`src/rtl/info_marker_encoder_if.sv`:
```
// rtl/info_marker_encoder_if.sv - request and commit-slot handshake bundle for the marker encoder
interface info_marker_encoder_if #(
    parameter int ID_W = 8
);
    logic            req_valid;
    logic            req_ready;
    logic [2:0]      req_phase;
    logic            req_end;
    logic            out_valid;
    logic            out_ready;
    logic [31:0]     out_inst;
    logic [ID_W-1:0] out_id;

    modport master (
        output req_valid, req_phase, req_end, out_ready,
        input  req_ready, out_valid, out_inst, out_id
    );

    modport slave (
        input  req_valid, req_phase, req_end, out_ready,
        output req_ready, out_valid, out_inst, out_id
    );
endinterface

```
`src/rtl/info_marker_encoder.sv`:
```
// rtl/info_marker_encoder.sv - phase-event marker encoder with legality tracking and output FIFO
module info_marker_encoder #(
    parameter int DEPTH = 4,
    parameter int ID_W  = 8
) (
    input  logic                  clock,
    input  logic                  reset,
    info_marker_encoder_if.slave  bus,
    output logic [6:0]            open_mask,
    output logic                  err,
    output logic [1:0]            err_code,
    output logic [15:0]           emit_count
);
    localparam int ADDR_W = $clog2(DEPTH);

    localparam logic [1:0] VIOL_NONE  = 2'd0;
    localparam logic [1:0] VIOL_PHASE = 2'd1;
    localparam logic [1:0] VIOL_START = 2'd2;
    localparam logic [1:0] VIOL_END   = 2'd3;

    // Each entry stores only the 4-bit {phase, end} code; the fixed opcode bits are added on output.
    logic [3:0]      mem [DEPTH];
    logic [ADDR_W:0] wr_ptr;
    logic [ADDR_W:0] rd_ptr;
    logic [ID_W-1:0] id_q;

    logic            full;
    logic            empty;
    logic            accept;
    logic            push;
    logic            pop;
    logic            phase_open;
    logic [1:0]      viol;
    logic [7:0]      mask_ext;
    logic [7:0]      mask_upd;

    assign empty  = (wr_ptr == rd_ptr);
    assign full   = (wr_ptr[ADDR_W] != rd_ptr[ADDR_W]) &&
                    (wr_ptr[ADDR_W-1:0] == rd_ptr[ADDR_W-1:0]);
    assign accept = bus.req_valid && !full;
    assign push   = accept && (viol == VIOL_NONE);
    assign pop    = !empty && bus.out_ready;

    // Phase 7 indexes the padding bit, which is always zero and never written back.
    assign mask_ext   = {1'b0, open_mask};
    assign phase_open = mask_ext[bus.req_phase];

    always_comb begin
        viol = VIOL_NONE;
        if (bus.req_phase == 3'd7) begin
            viol = VIOL_PHASE;
        end else if (!bus.req_end && phase_open) begin
            viol = VIOL_START;
        end else if (bus.req_end && !phase_open) begin
            viol = VIOL_END;
        end
    end

    always_comb begin
        mask_upd                = mask_ext;
        mask_upd[bus.req_phase] = !bus.req_end;
    end

    always_ff @(posedge clock) begin
        if (push) begin
            mem[wr_ptr[ADDR_W-1:0]] <= {bus.req_phase, bus.req_end};
        end
    end

    always_ff @(posedge clock) begin
        if (!reset) begin
            wr_ptr     <= '0;
            rd_ptr     <= '0;
            id_q       <= '0;
            open_mask  <= '0;
            err        <= 1'b0;
            err_code   <= VIOL_NONE;
            emit_count <= '0;
        end else begin
            if (push) begin
                wr_ptr    <= wr_ptr + (ADDR_W+1)'(1);
                open_mask <= mask_upd[6:0];
            end
            if (pop) begin
                rd_ptr <= rd_ptr + (ADDR_W+1)'(1);
                id_q   <= id_q + ID_W'(1);
                if (emit_count != 16'hFFFF) begin
                    emit_count <= emit_count + 16'd1;
                end
            end
            if (accept && (viol != VIOL_NONE)) begin
                err <= 1'b1;
                if (!err) begin
                    err_code <= viol;
                end
            end
        end
    end

    assign bus.req_ready = !full;
    assign bus.out_valid = !empty;
    assign bus.out_id    = id_q;
    assign bus.out_inst  = empty ? 32'h0
                                 : {8'h00, mem[rd_ptr[ADDR_W-1:0]], 5'b0, 3'b010, 5'b0, 7'h13};
endmodule

```
`src/flat_wrapper.sv`:
```
// flat-port wrapper written by rule: the top's interface ports become plain ports
module info_marker_encoder_flat 
#(
    parameter int DEPTH = 4,
    parameter int ID_W  = 8
)
  (clock, reset, open_mask, err, err_code, emit_count, bus_req_valid, bus_req_phase, bus_req_end, bus_out_ready, bus_req_ready, bus_out_valid, bus_out_inst, bus_out_id);
  info_marker_encoder_if #(.ID_W(ID_W)) bus_i ();
  input  logic clock;
  input  logic reset;
  output logic [6:0] open_mask;
  output logic err;
  output logic [1:0] err_code;
  output logic [15:0] emit_count;
  input wire logic [$bits(bus_i.req_valid)-1:0] bus_req_valid;
  input wire logic [$bits(bus_i.req_phase)-1:0] bus_req_phase;
  input wire logic [$bits(bus_i.req_end)-1:0] bus_req_end;
  input wire logic [$bits(bus_i.out_ready)-1:0] bus_out_ready;
  output wire logic [$bits(bus_i.req_ready)-1:0] bus_req_ready;
  output wire logic [$bits(bus_i.out_valid)-1:0] bus_out_valid;
  output wire logic [$bits(bus_i.out_inst)-1:0] bus_out_inst;
  output wire logic [$bits(bus_i.out_id)-1:0] bus_out_id;
  assign bus_i.req_valid = bus_req_valid;
  assign bus_i.req_phase = bus_req_phase;
  assign bus_i.req_end = bus_req_end;
  assign bus_i.out_ready = bus_out_ready;
  assign bus_req_ready = bus_i.req_ready;
  assign bus_out_valid = bus_i.out_valid;
  assign bus_out_inst = bus_i.out_inst;
  assign bus_out_id = bus_i.out_id;
  info_marker_encoder #(.DEPTH(DEPTH), .ID_W(ID_W)) u_core (.clock(clock), .reset(reset), .bus(bus_i), .open_mask(open_mask), .err(err), .err_code(err_code), .emit_count(emit_count));
endmodule
```
`config.mk`:
```
export PLATFORM = asap7
export DESIGN_NAME = info_marker_encoder_flat
export DESIGN_NICKNAME = d
export VERILOG_FILES = /design/src/rtl/info_marker_encoder_if.sv /design/src/rtl/info_marker_encoder.sv /design/src/flat_wrapper.sv
export SDC_FILE = /design/constraint.sdc
export NUM_CORES = 1
export LEC_CHECK = 0
export BUFFER_PORTS_ARGS = -buffer_cell BUFx2_ASAP7_75t_R
export CORE_ASPECT_RATIO = 1.25
export CORE_MARGIN = 1.5
export CORE_UTILIZATION = 46
export CORNER = BC
export CTS_BUF_LIST = BUFx4_ASAP7_75t_R BUFx8_ASAP7_75t_R
export CTS_CLUSTER_DIAMETER = 30
export DETAILED_ROUTE_END_ITERATION = 12
export MAX_ROUTING_LAYER = M5
export PLACE_DENSITY = 0.7
export SLEW_MARGIN = 20
export SYNTH_ARGS = -nofsm -noshare
export SYNTH_HDL_FRONTEND = slang
export SYNTH_SLANG_ARGS = --single-unit
```
`constraint.sdc`:
```
# times in ps, capacitances in fF
create_clock -name clock -period 310 [get_ports clock]
set_input_delay 62 -clock clock [delete_from_list [all_inputs] [get_ports clock]]
set_output_delay 62 -clock clock [all_outputs]
set_load 1 [all_outputs]
```
# == Yosys cells after proc, flatten, opt, wreduce, memory -nomap -nowiden ==
# Memories as Yosys holds them, arrays and structs flattened. A register that Yosys moved wholly into a read port is not among the register bits.
# Index checks and enable logic that the tools add are counted.
# word_totals
regBits,40
ramBits,16
out_inout_bits,68
wordCells,49
n_memories,1
# op_classes
addsub,4
order_cmp,2
n_eq_ne,5
muxes,13
n_bitwise,1
n_reduce_logical,16
# mem_list
memory,depth,width,read_ports,rd_clocked_by_memory_dff,write_ports,line_no,rtl
u_core.mem,4,4,1,1,1,info_marker_encoder.sv:22,logic [3:0] mem [DEPTH];
# op_table
op,count
24-bit 2-to-1 mux,1
16-bit by 1-bit adder with 16-bit output (second input constant),1
16-bit inequality test (second input constant),1
2-bit 2-to-1 mux,5
8-bit by 1-bit adder with 8-bit output (second input constant),1
8-bit bitwise mux,1
1-bit logical AND,8
3-bit by 1-bit adder with 3-bit output (second input constant),2
1-bit logical NOT,4
3-bit by 4-bit < comparator with 1-bit output (second input constant),1
1-bit 2-to-1 mux,4
2-bit AND reduction,2
1-bit binary-select mux with 3-bit select,1
1-bit demux with 3-bit select,1
3-bit equality test,1
3-bit equality test (second input constant),1
3-bit by 1-bit >= comparator with 1-bit output (second input constant),1
2-bit equality test,1
2-bit logical NOT,1
2-bit nonzero test,1
1-bit inequality test,1
1-bit inverter,1

# == Logic depth before layout (Yosys ltp) ==
# Gate-level depths: netlist of run 1.
# logic_depth
depth_word,11
ltp_mapped,9
ltp_nobuf,7

# == Least setup slack after synthesis of run 1 ==
# OpenSTA, ideal clock, no wires.
# synth_path
path_type,input-to-reg
from,input bus_req_phase[2]
to,register u_core.wr_ptr[0]
setup_ps,15.2
arrival_time_ps,219.9
setup_slack_ps,74.9
cell_stages,8
n_path_buf,2
cell_sequence,BUFx3 OR4x1 AND2x2 AO31x2 NAND2x1 BUFx2 AO31x2 OA211x2
# synth_between
elab_chain_cells,9
elab_cells_between_ends,11
# synth_lines
element,line_no,rtl
"start, declared",flat_wrapper.sv:16,input wire logic [$bits(bus_i.req_phase)-1:0] bus_req_phase;
1-bit binary-select mux with 3-bit select,info_marker_encoder.sv:46,assign phase_open = mask_ext[bus.req_phase];
1-bit 2-to-1 mux (not written as such),info_marker_encoder.sv:46,
1-bit logical NOT,info_marker_encoder.sv:54,end else if (bus.req_end && !phase_open) begin
1-bit logical AND,info_marker_encoder.sv:54,
2-bit 2-to-1 mux,info_marker_encoder.sv:54,
2-bit 2-to-1 mux,info_marker_encoder.sv:52,end else if (!bus.req_end && phase_open) begin
2-bit 2-to-1 mux *,info_marker_encoder.sv:50,if (bus.req_phase == 3'd7) begin
2-bit logical NOT *,info_marker_encoder.sv:41,assign push = accept && (viol == VIOL_NONE);
1-bit logical AND *,info_marker_encoder.sv:41,
"end signal, assigned",info_marker_encoder.sv:81,wr_ptr <= wr_ptr + (ADDR_W+1)'(1);
"end, declared",info_marker_encoder.sv:23,logic [ADDR_W:0] wr_ptr;
# Every way passes the cells marked *; elsewhere a longest branch is shown, timed or not. The select of a mux whose other input is x is not followed.
# A chain may end at the register's enable or synchronous reset.

# == Worst setup path after layout of run 1 ==
# layout_path
from,register u_core.wr_ptr[1]
to,output bus_out_inst[20]
# layout_between
elab_chain_cells,2
# layout_lines
element,line_no,rtl
3-bit equality test,info_marker_encoder.sv:37,assign empty = (wr_ptr == rd_ptr);
24-bit 2-to-1 mux,info_marker_encoder.sv:103,assign bus.out_inst = empty ? 32'h0
"end, declared",flat_wrapper.sv:21,output wire logic [$bits(bus_i.out_inst)-1:0] bus_out_inst;
# Every way passes these cells.

==> flow_metrics.env, run 1 <==
export IMPL_status="finished, final reports clean"
export IMPL_drc_errors=0
export IMPL_grt_overflow_total=0
export IMPL_cp_end_kind="output pin"
export IMPL_ys_types=35
export IMPL_n_antenna_cell=0
export IMPL_initial_core_util=0.476
export IMPL_cts_tree="built"
export IMPL_ys_ff_latch=58
export IMPL_fmax_ghz=3.78
export IMPL_drt_iter0_drc=123
export IMPL_grt_first_pass_wirelength_um=1380
export IMPL_placement_io_buffers=51
export IMPL_clkSinkCount=58
export IMPL_rsz0062_at_grt="no"
export IMPL_fin_crit_ps=265
export IMPL_critPathKind="flop to output pin"
export IMPL_nets=423
export IMPL_finalCritPeriodShare=0.854
export IMPL_drive_gt1_frac=0.333
export IMPL_final_max_slew_viol_count=0
export IMPL_die_area_um2=168
export IMPL_clk_latency_ps=46
export IMPL_wl_per_cell_um=1.69
export IMPL_utilization=0.537
export IMPL_min_delay_path_class="flop to flop"
export IMPL_max_slew_margin=0.638
export IMPL_postCtsSetupBuffers=0
export IMPL_critPathRequiredTime_ps=248
export IMPL_timing_rr_start="u_core.wr_ptr[1]"
export IMPL_ctsHoldBuffers=0
export IMPL_vias=3109
export IMPL_wirelength_um=846
export IMPL_viasPerCell=6.22
export IMPL_synth_area_um2=45.6
export IMPL_numCtsBuffers=9
export IMPL_syn_to_final_growth_pct=12.8
export IMPL_ant_nets=0
export IMPL_path_max_fanout=9
export IMPL_syn_inst=369
export IMPL_critPathLaunch="u_core.wr_ptr[1]"
export IMPL_place_gp_congestion=0.552
export IMPL_avgSynthCellArea_um2=0.123
export IMPL_drv_cap=0
export IMPL_grt_pass1_vias=3017
export IMPL_num_rows=40
export IMPL_timing_setup_tns_ps=0
export IMPL_ir_drop_mv=3.60
export IMPL_cts_max_path_buffers=2
export IMPL_htreeDepth=3
export IMPL_placed_cell_area_um2=49.6
export IMPL_drtPass1Iterations=4
export IMPL_cts_resized=0
export IMPL_core_um2=95.6
export IMPL_yosysSeqAreaShare=0.371
export IMPL_io_pins=76
export IMPL_place_inst=484
export IMPL_power_total_uw=729
export IMPL_hold_viol_final=0
export IMPL_setup_viol=0
export IMPL_final_cell_mix="DFFHQNx1, INVx1, BUFx2"
export IMPL_max_slew_worst_pin_slew_ps=116
export IMPL_final_cells=500
export IMPL_grt_max_degree=42
export IMPL_grt_use_total=0.0837
export IMPL_skew_ps=2.83
export IMPL_yosysWarnings=1
export IMPL_worst_setup_path_start_kind="flop"
export IMPL_hpwl_um=655
export IMPL_p_leak_nw=31.4
export IMPL_hp_start="u_core.mem[0][2]"
export IMPL_die_h_um=14.1
export IMPL_final_common_cell="DFFHQNx1"
export IMPL_p_per_area_nw_per_um2=14200
export IMPL_critical_path_arrival_ps=203
export IMPL_cts_root_buf="BUFx4"
export IMPL_clk_pin_slew_ps=15
export IMPL_die_w_um=11.9
export IMPL_fin_area_um2=51.4
report_power, final:
part           internal [mW]  switching (mW)
logic                 0.0821          0.0725
registers              0.325          0.0224
clock network          0.118           0.108
state kept, by name, indices dropped and copies added, names as in the netlist, named ones only:
signal             flops
u_core.rd_ptr          3
u_core.err_code        2
u_core.open_mask       7
u_core.wr_ptr          3
u_core.err             1
u_core.emit_count     16
u_core.bus.out_id      8
u_core.mem            16
final timing paths:
check | end | depth (start not counted) | slack [ps]
setup / recovery | bus_out_inst[20] | 4 | 45
hold / removal | u_core.mem[0][2] | 1 | 39
setup reg to reg | u_core.bus.out_id[7] | 7 | 54
hold reg to reg | u_core.mem[0][2] | 1 | 39
per-layer routing:
layer,global-route usage,vias to the layer above,routed length [um]
M7,-,-,0
M6,-,0,0
M5,0.0319,0,53
M4,0.0270,48,77
M3,0.122,164,387
M2,0.135,1616,328
M1,-,1281,-
critical path: stages, from the launching register on:
cell and delay [ps]:
DFFHQNx1 56, XNOR2x1 32, NAND3x1 34, OA21x2 21
BUFx2 13
area by class of cell:
cell class | count | area, um2
tie | 24 | 1.05
multi-input combinational | 212 | 22.9
sequential | 58 | 16.9
timing repair buffer | 55 | 4.07
fill | 557 | 44.3
clock buffer | 12 | 1.44
tap | 80 | 2.33
clock inverter | 4 | 0.292
inverter | 55 | 2.42
Yosys cell counts, drive strengths merged:
| library cell | instances | area, um2 |
|---|---|---|
| DFFHQN | 58 | 16.9 |
| INV | 55 | 2.42 |
| BUF | 43 | 3.32 |
| NAND2 | 26 | 2.33 |
| AND3 | 25 | 2.22 |
| OR3 | 23 | 2.04 |
| AND2 | 16 | 1.52 |
| OAI21 | 15 | 1.75 |
| OR4 | 14 | 1.43 |
| AO21 | 13 | 1.14 |
| OA211 | 13 | 1.52 |
| XNOR2 | 11 | 1.82 |
| OA21 | 10 | 1.02 |
| AND4 | 8 | 0.816 |
| OR5 | 8 | 0.933 |
| OR2 | 6 | 0.525 |
| AOI21 | 4 | 0.467 |
| NOR2 | 4 | 0.350 |
| XOR2 | 4 | 0.642 |
| AND5 | 3 | 0.350 |
| AO31 | 3 | 0.700 |
| AO211 | 2 | 0.467 |
| NAND3 | 2 | 0.452 |
| NOR3 | 1 | 0.160 |
| OA31 | 1 | 0.219 |
| TIELO | 1 | 0.0437 |
logic make-up after synthesis:
family	Yosys count	synth area share
AND/OR/NAND/NOR	136	0.288
buffers and inverters	98	0.126
AO/OA/AOI/OAI	61	0.160
flip-flops	58	0.371
XOR/XNOR	15	0.0541
other	1	0.000960
stage by stage:
stage	setup slack, ps	hold slack [ps]
finish	45.1	39.4
global route	36.4	38.1
CTS	43.1	38.5
detailed placement	24.1	39.6
global placement	27.0	37.9
floorplan	74.9	36.6
(Power assumes the default switching activity.)
==> run 2: changes to the inputs <==
Settings changed: RECOVER_POWER set to 100.
==> run 2 against run 1 <==
  * Register-to-register slack is essentially flat
  * Flip-flop and latch count is the same
  * Global-route usage is the same
  * Critical path type unchanged
  * Largest cell class unchanged
  * Non-clock buffer count is the same
  * Worst hold slack is essentially flat
  * Clock skew is essentially flat
  * Wire length grew 0.47%
  * Largest power group unchanged
  * Clock power is essentially flat
==> flow_metrics.env, run 2 (synthesis gave the netlist of run 1 again) <==
export IMPL_die_w_um=11.9
export IMPL_die_h_um=14.1
export IMPL_ant_nets=0
export IMPL_cts_tree="built"
export IMPL_clk_latency_ps=46
export IMPL_grt_pass1_vias=3017
export IMPL_r2r_end="u_core.bus.out_id[7]"
export IMPL_path_max_fanout=9
export IMPL_placement_io_buffers=51
export IMPL_cts_resized=0
export IMPL_max_slew_margin=0.642
export IMPL_cts_root_buf="BUFx4"
export IMPL_critPathRequiredTime_ps=248
export IMPL_n_antenna_cell=0
export IMPL_clk_pin_slew_ps=15
export IMPL_numCtsBuffers=9
export IMPL_num_rows=40
export IMPL_cts_max_path_buffers=2
export IMPL_p_leak_nw=31.1
export IMPL_final_common_cell="DFFHQNx1"
export IMPL_critical_path_arrival_ps=203
export IMPL_final_max_slew_viol_count=0
export IMPL_fin_crit_ps=265
export IMPL_grt_overflow_total=0
export IMPL_nets=423
export IMPL_wirelength_um=850
export IMPL_vias=3094
export IMPL_max_slew_worst_pin_slew_ps=114
export IMPL_drtPass1Iterations=4
export IMPL_grt_max_degree=42
export IMPL_syn_to_final_growth_pct=12.5
export IMPL_initial_core_util=0.476
export IMPL_rsz0062_at_grt="no"
export IMPL_pre_cts_slack_ps=24.1
export IMPL_grt_first_pass_wirelength_um=1380
export IMPL_reg2regPathDepth=7
export IMPL_core_um2=95.6
export IMPL_hold_viol_final=0
export IMPL_drv_cap=0
export IMPL_fmax_ghz=3.77
export IMPL_wl_per_cell_um=1.70
export IMPL_utilization=0.536
export IMPL_worst_setup_path_start_kind="flop"
export IMPL_ctsHoldBuffers=0
export IMPL_drive_gt1_frac=0.326
export IMPL_postCtsSetupBuffers=0
export IMPL_finalCritPeriodShare=0.855
export IMPL_cp_end_kind="output pin"
export IMPL_final_cell_mix="DFFHQNx1, INVx1, BUFx2"
export IMPL_timing_setup_tns_ps=0
export IMPL_grt_use_total=0.0837
export IMPL_r2r_slack_ps=53
export IMPL_place_gp_congestion=0.552
export IMPL_whs_ps=39.4
export IMPL_die_area_um2=168
export IMPL_worst_slack_ps=45.0
export IMPL_viasPerCell=6.19
export IMPL_hp_start="u_core.mem[0][2]"
export IMPL_drt_iter0_drc=132
export IMPL_status="finished, final reports clean"
export IMPL_setup_viol=0
export IMPL_htreeDepth=3
export IMPL_hpwl_um=655
export IMPL_clkSinkCount=58
export IMPL_critPathKind="flop to output pin"
export IMPL_timing_rr_start="u_core.wr_ptr[1]"
export IMPL_hold_depth=1
export IMPL_drc_errors=0
export IMPL_hold_end="u_core.mem[0][2]"
export IMPL_skew_ps=2.86
export IMPL_min_delay_path_class="flop to flop"
export IMPL_p_per_area_nw_per_um2=14200
export IMPL_ir_drop_mv=3.60
export IMPL_io_pins=76
-- run 2: cell count changes in the layout (fill, tap and decap cells not counted) --
cell | previous run | this run
NAND2x1 | 25 | 26
OR3x1 | 21 | 23
BUFx3 | 4 | 1
OR3x2 | 2 | 0
NAND2x2 | 1 | 0
BUFx2 | 51 | 54
-- run 2: worst max path at each step --
| stage | slack [ps] | to | start |
|---|---|---|---|
| after global routing | 36 | bus_out_inst[20] | u_core.wr_ptr[1] |
| after floorplan | 75 | u_core.wr_ptr[0] | bus_req_phase[2] |
| after detailed placement | 24 | u_core.mem[0][3] | bus_req_phase[0] |
| after global placement | 27 | u_core.open_mask[3] | bus_req_phase[0] |
| after CTS | 43 | bus_out_inst[20] | u_core.wr_ptr[1] |
| final | 45 | bus_out_inst[20] | u_core.wr_ptr[1] |
-- run 2: critical path, stage by stage, from the launching register on --
cell and delay, ps:
DFFHQNx1 56, XNOR2x1 32, NAND3x1 34, OA21x2 21
BUFx2 13
-- run 2: through the flow --
| stage | total power [mW] | instances | instance area, um2 |
|---|---|---|---|
| after global placement | 0.511 | 484 | 49.6 |
| after global routing | 0.751 | 500 | 51.2 |
| after CTS | 0.733 | 500 | 51.4 |
| final | 0.729 | 500 | 51.2 |
| after detailed placement | 0.513 | 484 | 49.6 |
| after floorplan | 0.492 | 392 | 46.6 |
-- run 2: power by group --
group          switching, mW  total [mW]  internal, mW
Sequential            0.0224       0.348         0.325
Clock                  0.109       0.227         0.118
Combinational         0.0724       0.154        0.0816
Total                  0.204       0.729         0.525
-- run 2: area by class of cell --
| class | instances | area [um2] |
|---|---|---|
| tie | 24 | 1.05 |
| tap | 80 | 2.33 |
| multi-input combinational | 212 | 22.8 |
| fill | 562 | 44.4 |
| clock buffer | 12 | 1.44 |
| inverter | 55 | 2.42 |
| timing repair buffer | 55 | 4.02 |
| clock inverter | 4 | 0.292 |
| sequential | 58 | 16.9 |
-- run 2: per-layer routing --
metal / vias up / GRT usage / wire [um]
M3: 152 / 0.122 / 393
M7: - / - / 0
M6: 0 / - / 0
M1: 1281 / - / -
M2: 1613 / 0.135 / 329
M5: 0 / 0.0319 / 53
M4: 48 / 0.0270 / 73
==> run 3: changes to the inputs <==
Settings changed: PLACE_DENSITY 0.7 to unset, PLACE_DENSITY_LB_ADDON set to 0.25.
Clock period 310 ps to 250 ps, I/O delays scaled along.
==> run 3 against run 2 <==
  * Non-clock buffer count rose by 22
  * Sequential power rose by 23%
  * Combinational power rose by 34%
  * Clock power rose by 24%
  * Sequential share of layout area fell by 1.2 points
  * Count of clock-buffer cells in the layout did not move
  * Wire length fell by 1.8%
  * Critical path depth did not move
  * Worst setup slack got worse by 32 ps
  * Clock skew rose by 0.24 ps
  * Register-to-register slack got worse by 40 ps
  * Critical path type unchanged
==> flow_metrics.env, run 3 (synthesis gave the netlist of run 1 again) <==
export IMPL_status="finished, final reports clean"
export IMPL_critical_path_arrival_ps=187
export IMPL_max_slew_margin=0.638
export IMPL_worst_setup_path_start_kind="flop"
export IMPL_wl_per_cell_um=1.60
export IMPL_wl_m4_um=63
export IMPL_final_max_slew_viol_count=0
export IMPL_p_per_area_nw_per_um2=17200
export IMPL_core_um2=95.6
export IMPL_cts_tree="built"
export IMPL_grt_overflow_total=0
export IMPL_cp_end_kind="output pin"
export IMPL_drv_cap=0
export IMPL_die_w_um=11.9
export IMPL_finalCritPeriodShare=0.948
export IMPL_postCtsSetupBuffers=0
export IMPL_drt_iter0_drc=114
export IMPL_htreeDepth=3
export IMPL_final_common_cell="BUFx2"
export IMPL_ant_nets=0
export IMPL_n_antenna_cell=0
export IMPL_critPathKind="flop to output pin"
export IMPL_place_inst=506
export IMPL_min_delay_path_class="input port to flop"
export IMPL_ir_drop_mv=4.23
export IMPL_grt_pass1_vias=3145
export IMPL_drive_gt1_frac=0.364
export IMPL_p_leak_nw=33.6
export IMPL_wirelength_um=835
export IMPL_cts_max_path_buffers=2
export IMPL_max_slew_worst_pin_slew_ps=116
export IMPL_path_max_fanout=9
export IMPL_clk_pin_slew_ps=15
export IMPL_ctsHoldBuffers=0
export IMPL_hpwl_um=651
export IMPL_initial_core_util=0.476
export IMPL_m2Wirelength_um=352
export IMPL_clk_latency_ps=46
export IMPL_reg2regPathDepth=8
export IMPL_num_rows=40
export IMPL_place_gp_congestion=0.556
export IMPL_syn_to_final_growth_pct=17.0
export IMPL_wl_m3_um=374
export IMPL_nets=445
export IMPL_grt_use_total=0.0828
export IMPL_fin_crit_ps=237
export IMPL_clkSinkCount=58
export IMPL_skew_ps=3.10
export IMPL_rsz0062_at_grt="no"
export IMPL_fillers=566
export IMPL_cts_root_buf="BUFx4"
export IMPL_final_cells=522
export IMPL_die_h_um=14.1
export IMPL_placed_cell_area_um2=51.8
export IMPL_placement_io_buffers=51
export IMPL_hold_depth=2
export IMPL_viasPerCell=6.09
export IMPL_numCtsBuffers=9
export IMPL_grt_max_degree=42
export IMPL_fin_area_um2=53.3
export IMPL_fmax_ghz=4.22
export IMPL_final_cell_mix="BUFx2, DFFHQNx1, INVx1"
export IMPL_timing_setup_tns_ps=0
export IMPL_die_area_um2=168
export IMPL_setup_viol=0
export IMPL_drtPass1Iterations=2
export IMPL_grt_first_pass_wirelength_um=1380
export IMPL_vias=3177
export IMPL_io_pins=76
export IMPL_hold_viol_final=0
export IMPL_critPathRequiredTime_ps=200
export IMPL_drc_errors=0
[run 3: cell type report]
class                   count  area (um2)  area share
flip-flops and latches     58        16.9       0.318
well taps                  80        2.33      0.0438
repair buffers             77        5.93       0.111
clock inverters             4       0.292     0.00547
clock buffers              12        1.44      0.0271
tie cells                  24        1.05      0.0197
inverters                  55        2.42      0.0454
multi-input cells         212        22.9       0.430
[run 3: stage by stage]
step / utilization / hold slack [ps] / worst slack, ps / total power, mW
finish: 0.557 / 28.3 / 13.1 / 0.916
global route: 0.557 / 26.9 / 3.63 / 0.946
CTS: 0.560 / 27.5 / 5.85 / 0.922
detailed placement: 0.542 / 39.2 / 5.62 / 0.649
global placement: 0.542 / 38.6 / 7.92 / 0.647
floorplan: - / 36.6 / 18.2 / 0.610
[run 3: layer usage]
layer,share of wire,GRT usage
M2,0.42,0.143
M7,0,-
M6,0,-
M5,0.053,0.0314
M3,0.45,0.117
M4,0.075,0.0219
[run 3: timing repair]
item / CTS / global route
endpoints found under the setup margin: 0 / 4
hold endpoints to repair: 0 / 0
resized for setup: 0 / 2
[run 3: worst paths after layout]
kind	startpoint	endpoint	slack (ps)
worst min-delay path	bus_req_end	u_core.mem[1][0]	28
worst max-delay path	u_core.rd_ptr[1]	bus_out_inst[23]	13
worst min register to register	u_core.mem[0][2]	u_core.mem[0][2]	39
worst max register to register	u_core.rd_ptr[1]	u_core.mem[3][1]	13
[run 3: worst max-delay path: stages, from the launching register on]
cell and delay (ps):
DFFHQNx1 48, XNOR2x1 33, NAND3x2 27, OA21x2 19, BUFx2 13
[run 3: power breakdown]
group / total, mW / internal [mW] / leakage, nW / switching (mW)
combinational: 0.207 / 0.112 / 22.8 / 0.0956
sequential: 0.428 / 0.404 / 9.43 / 0.0242
clock: 0.281 / 0.147 / 1.34 / 0.135
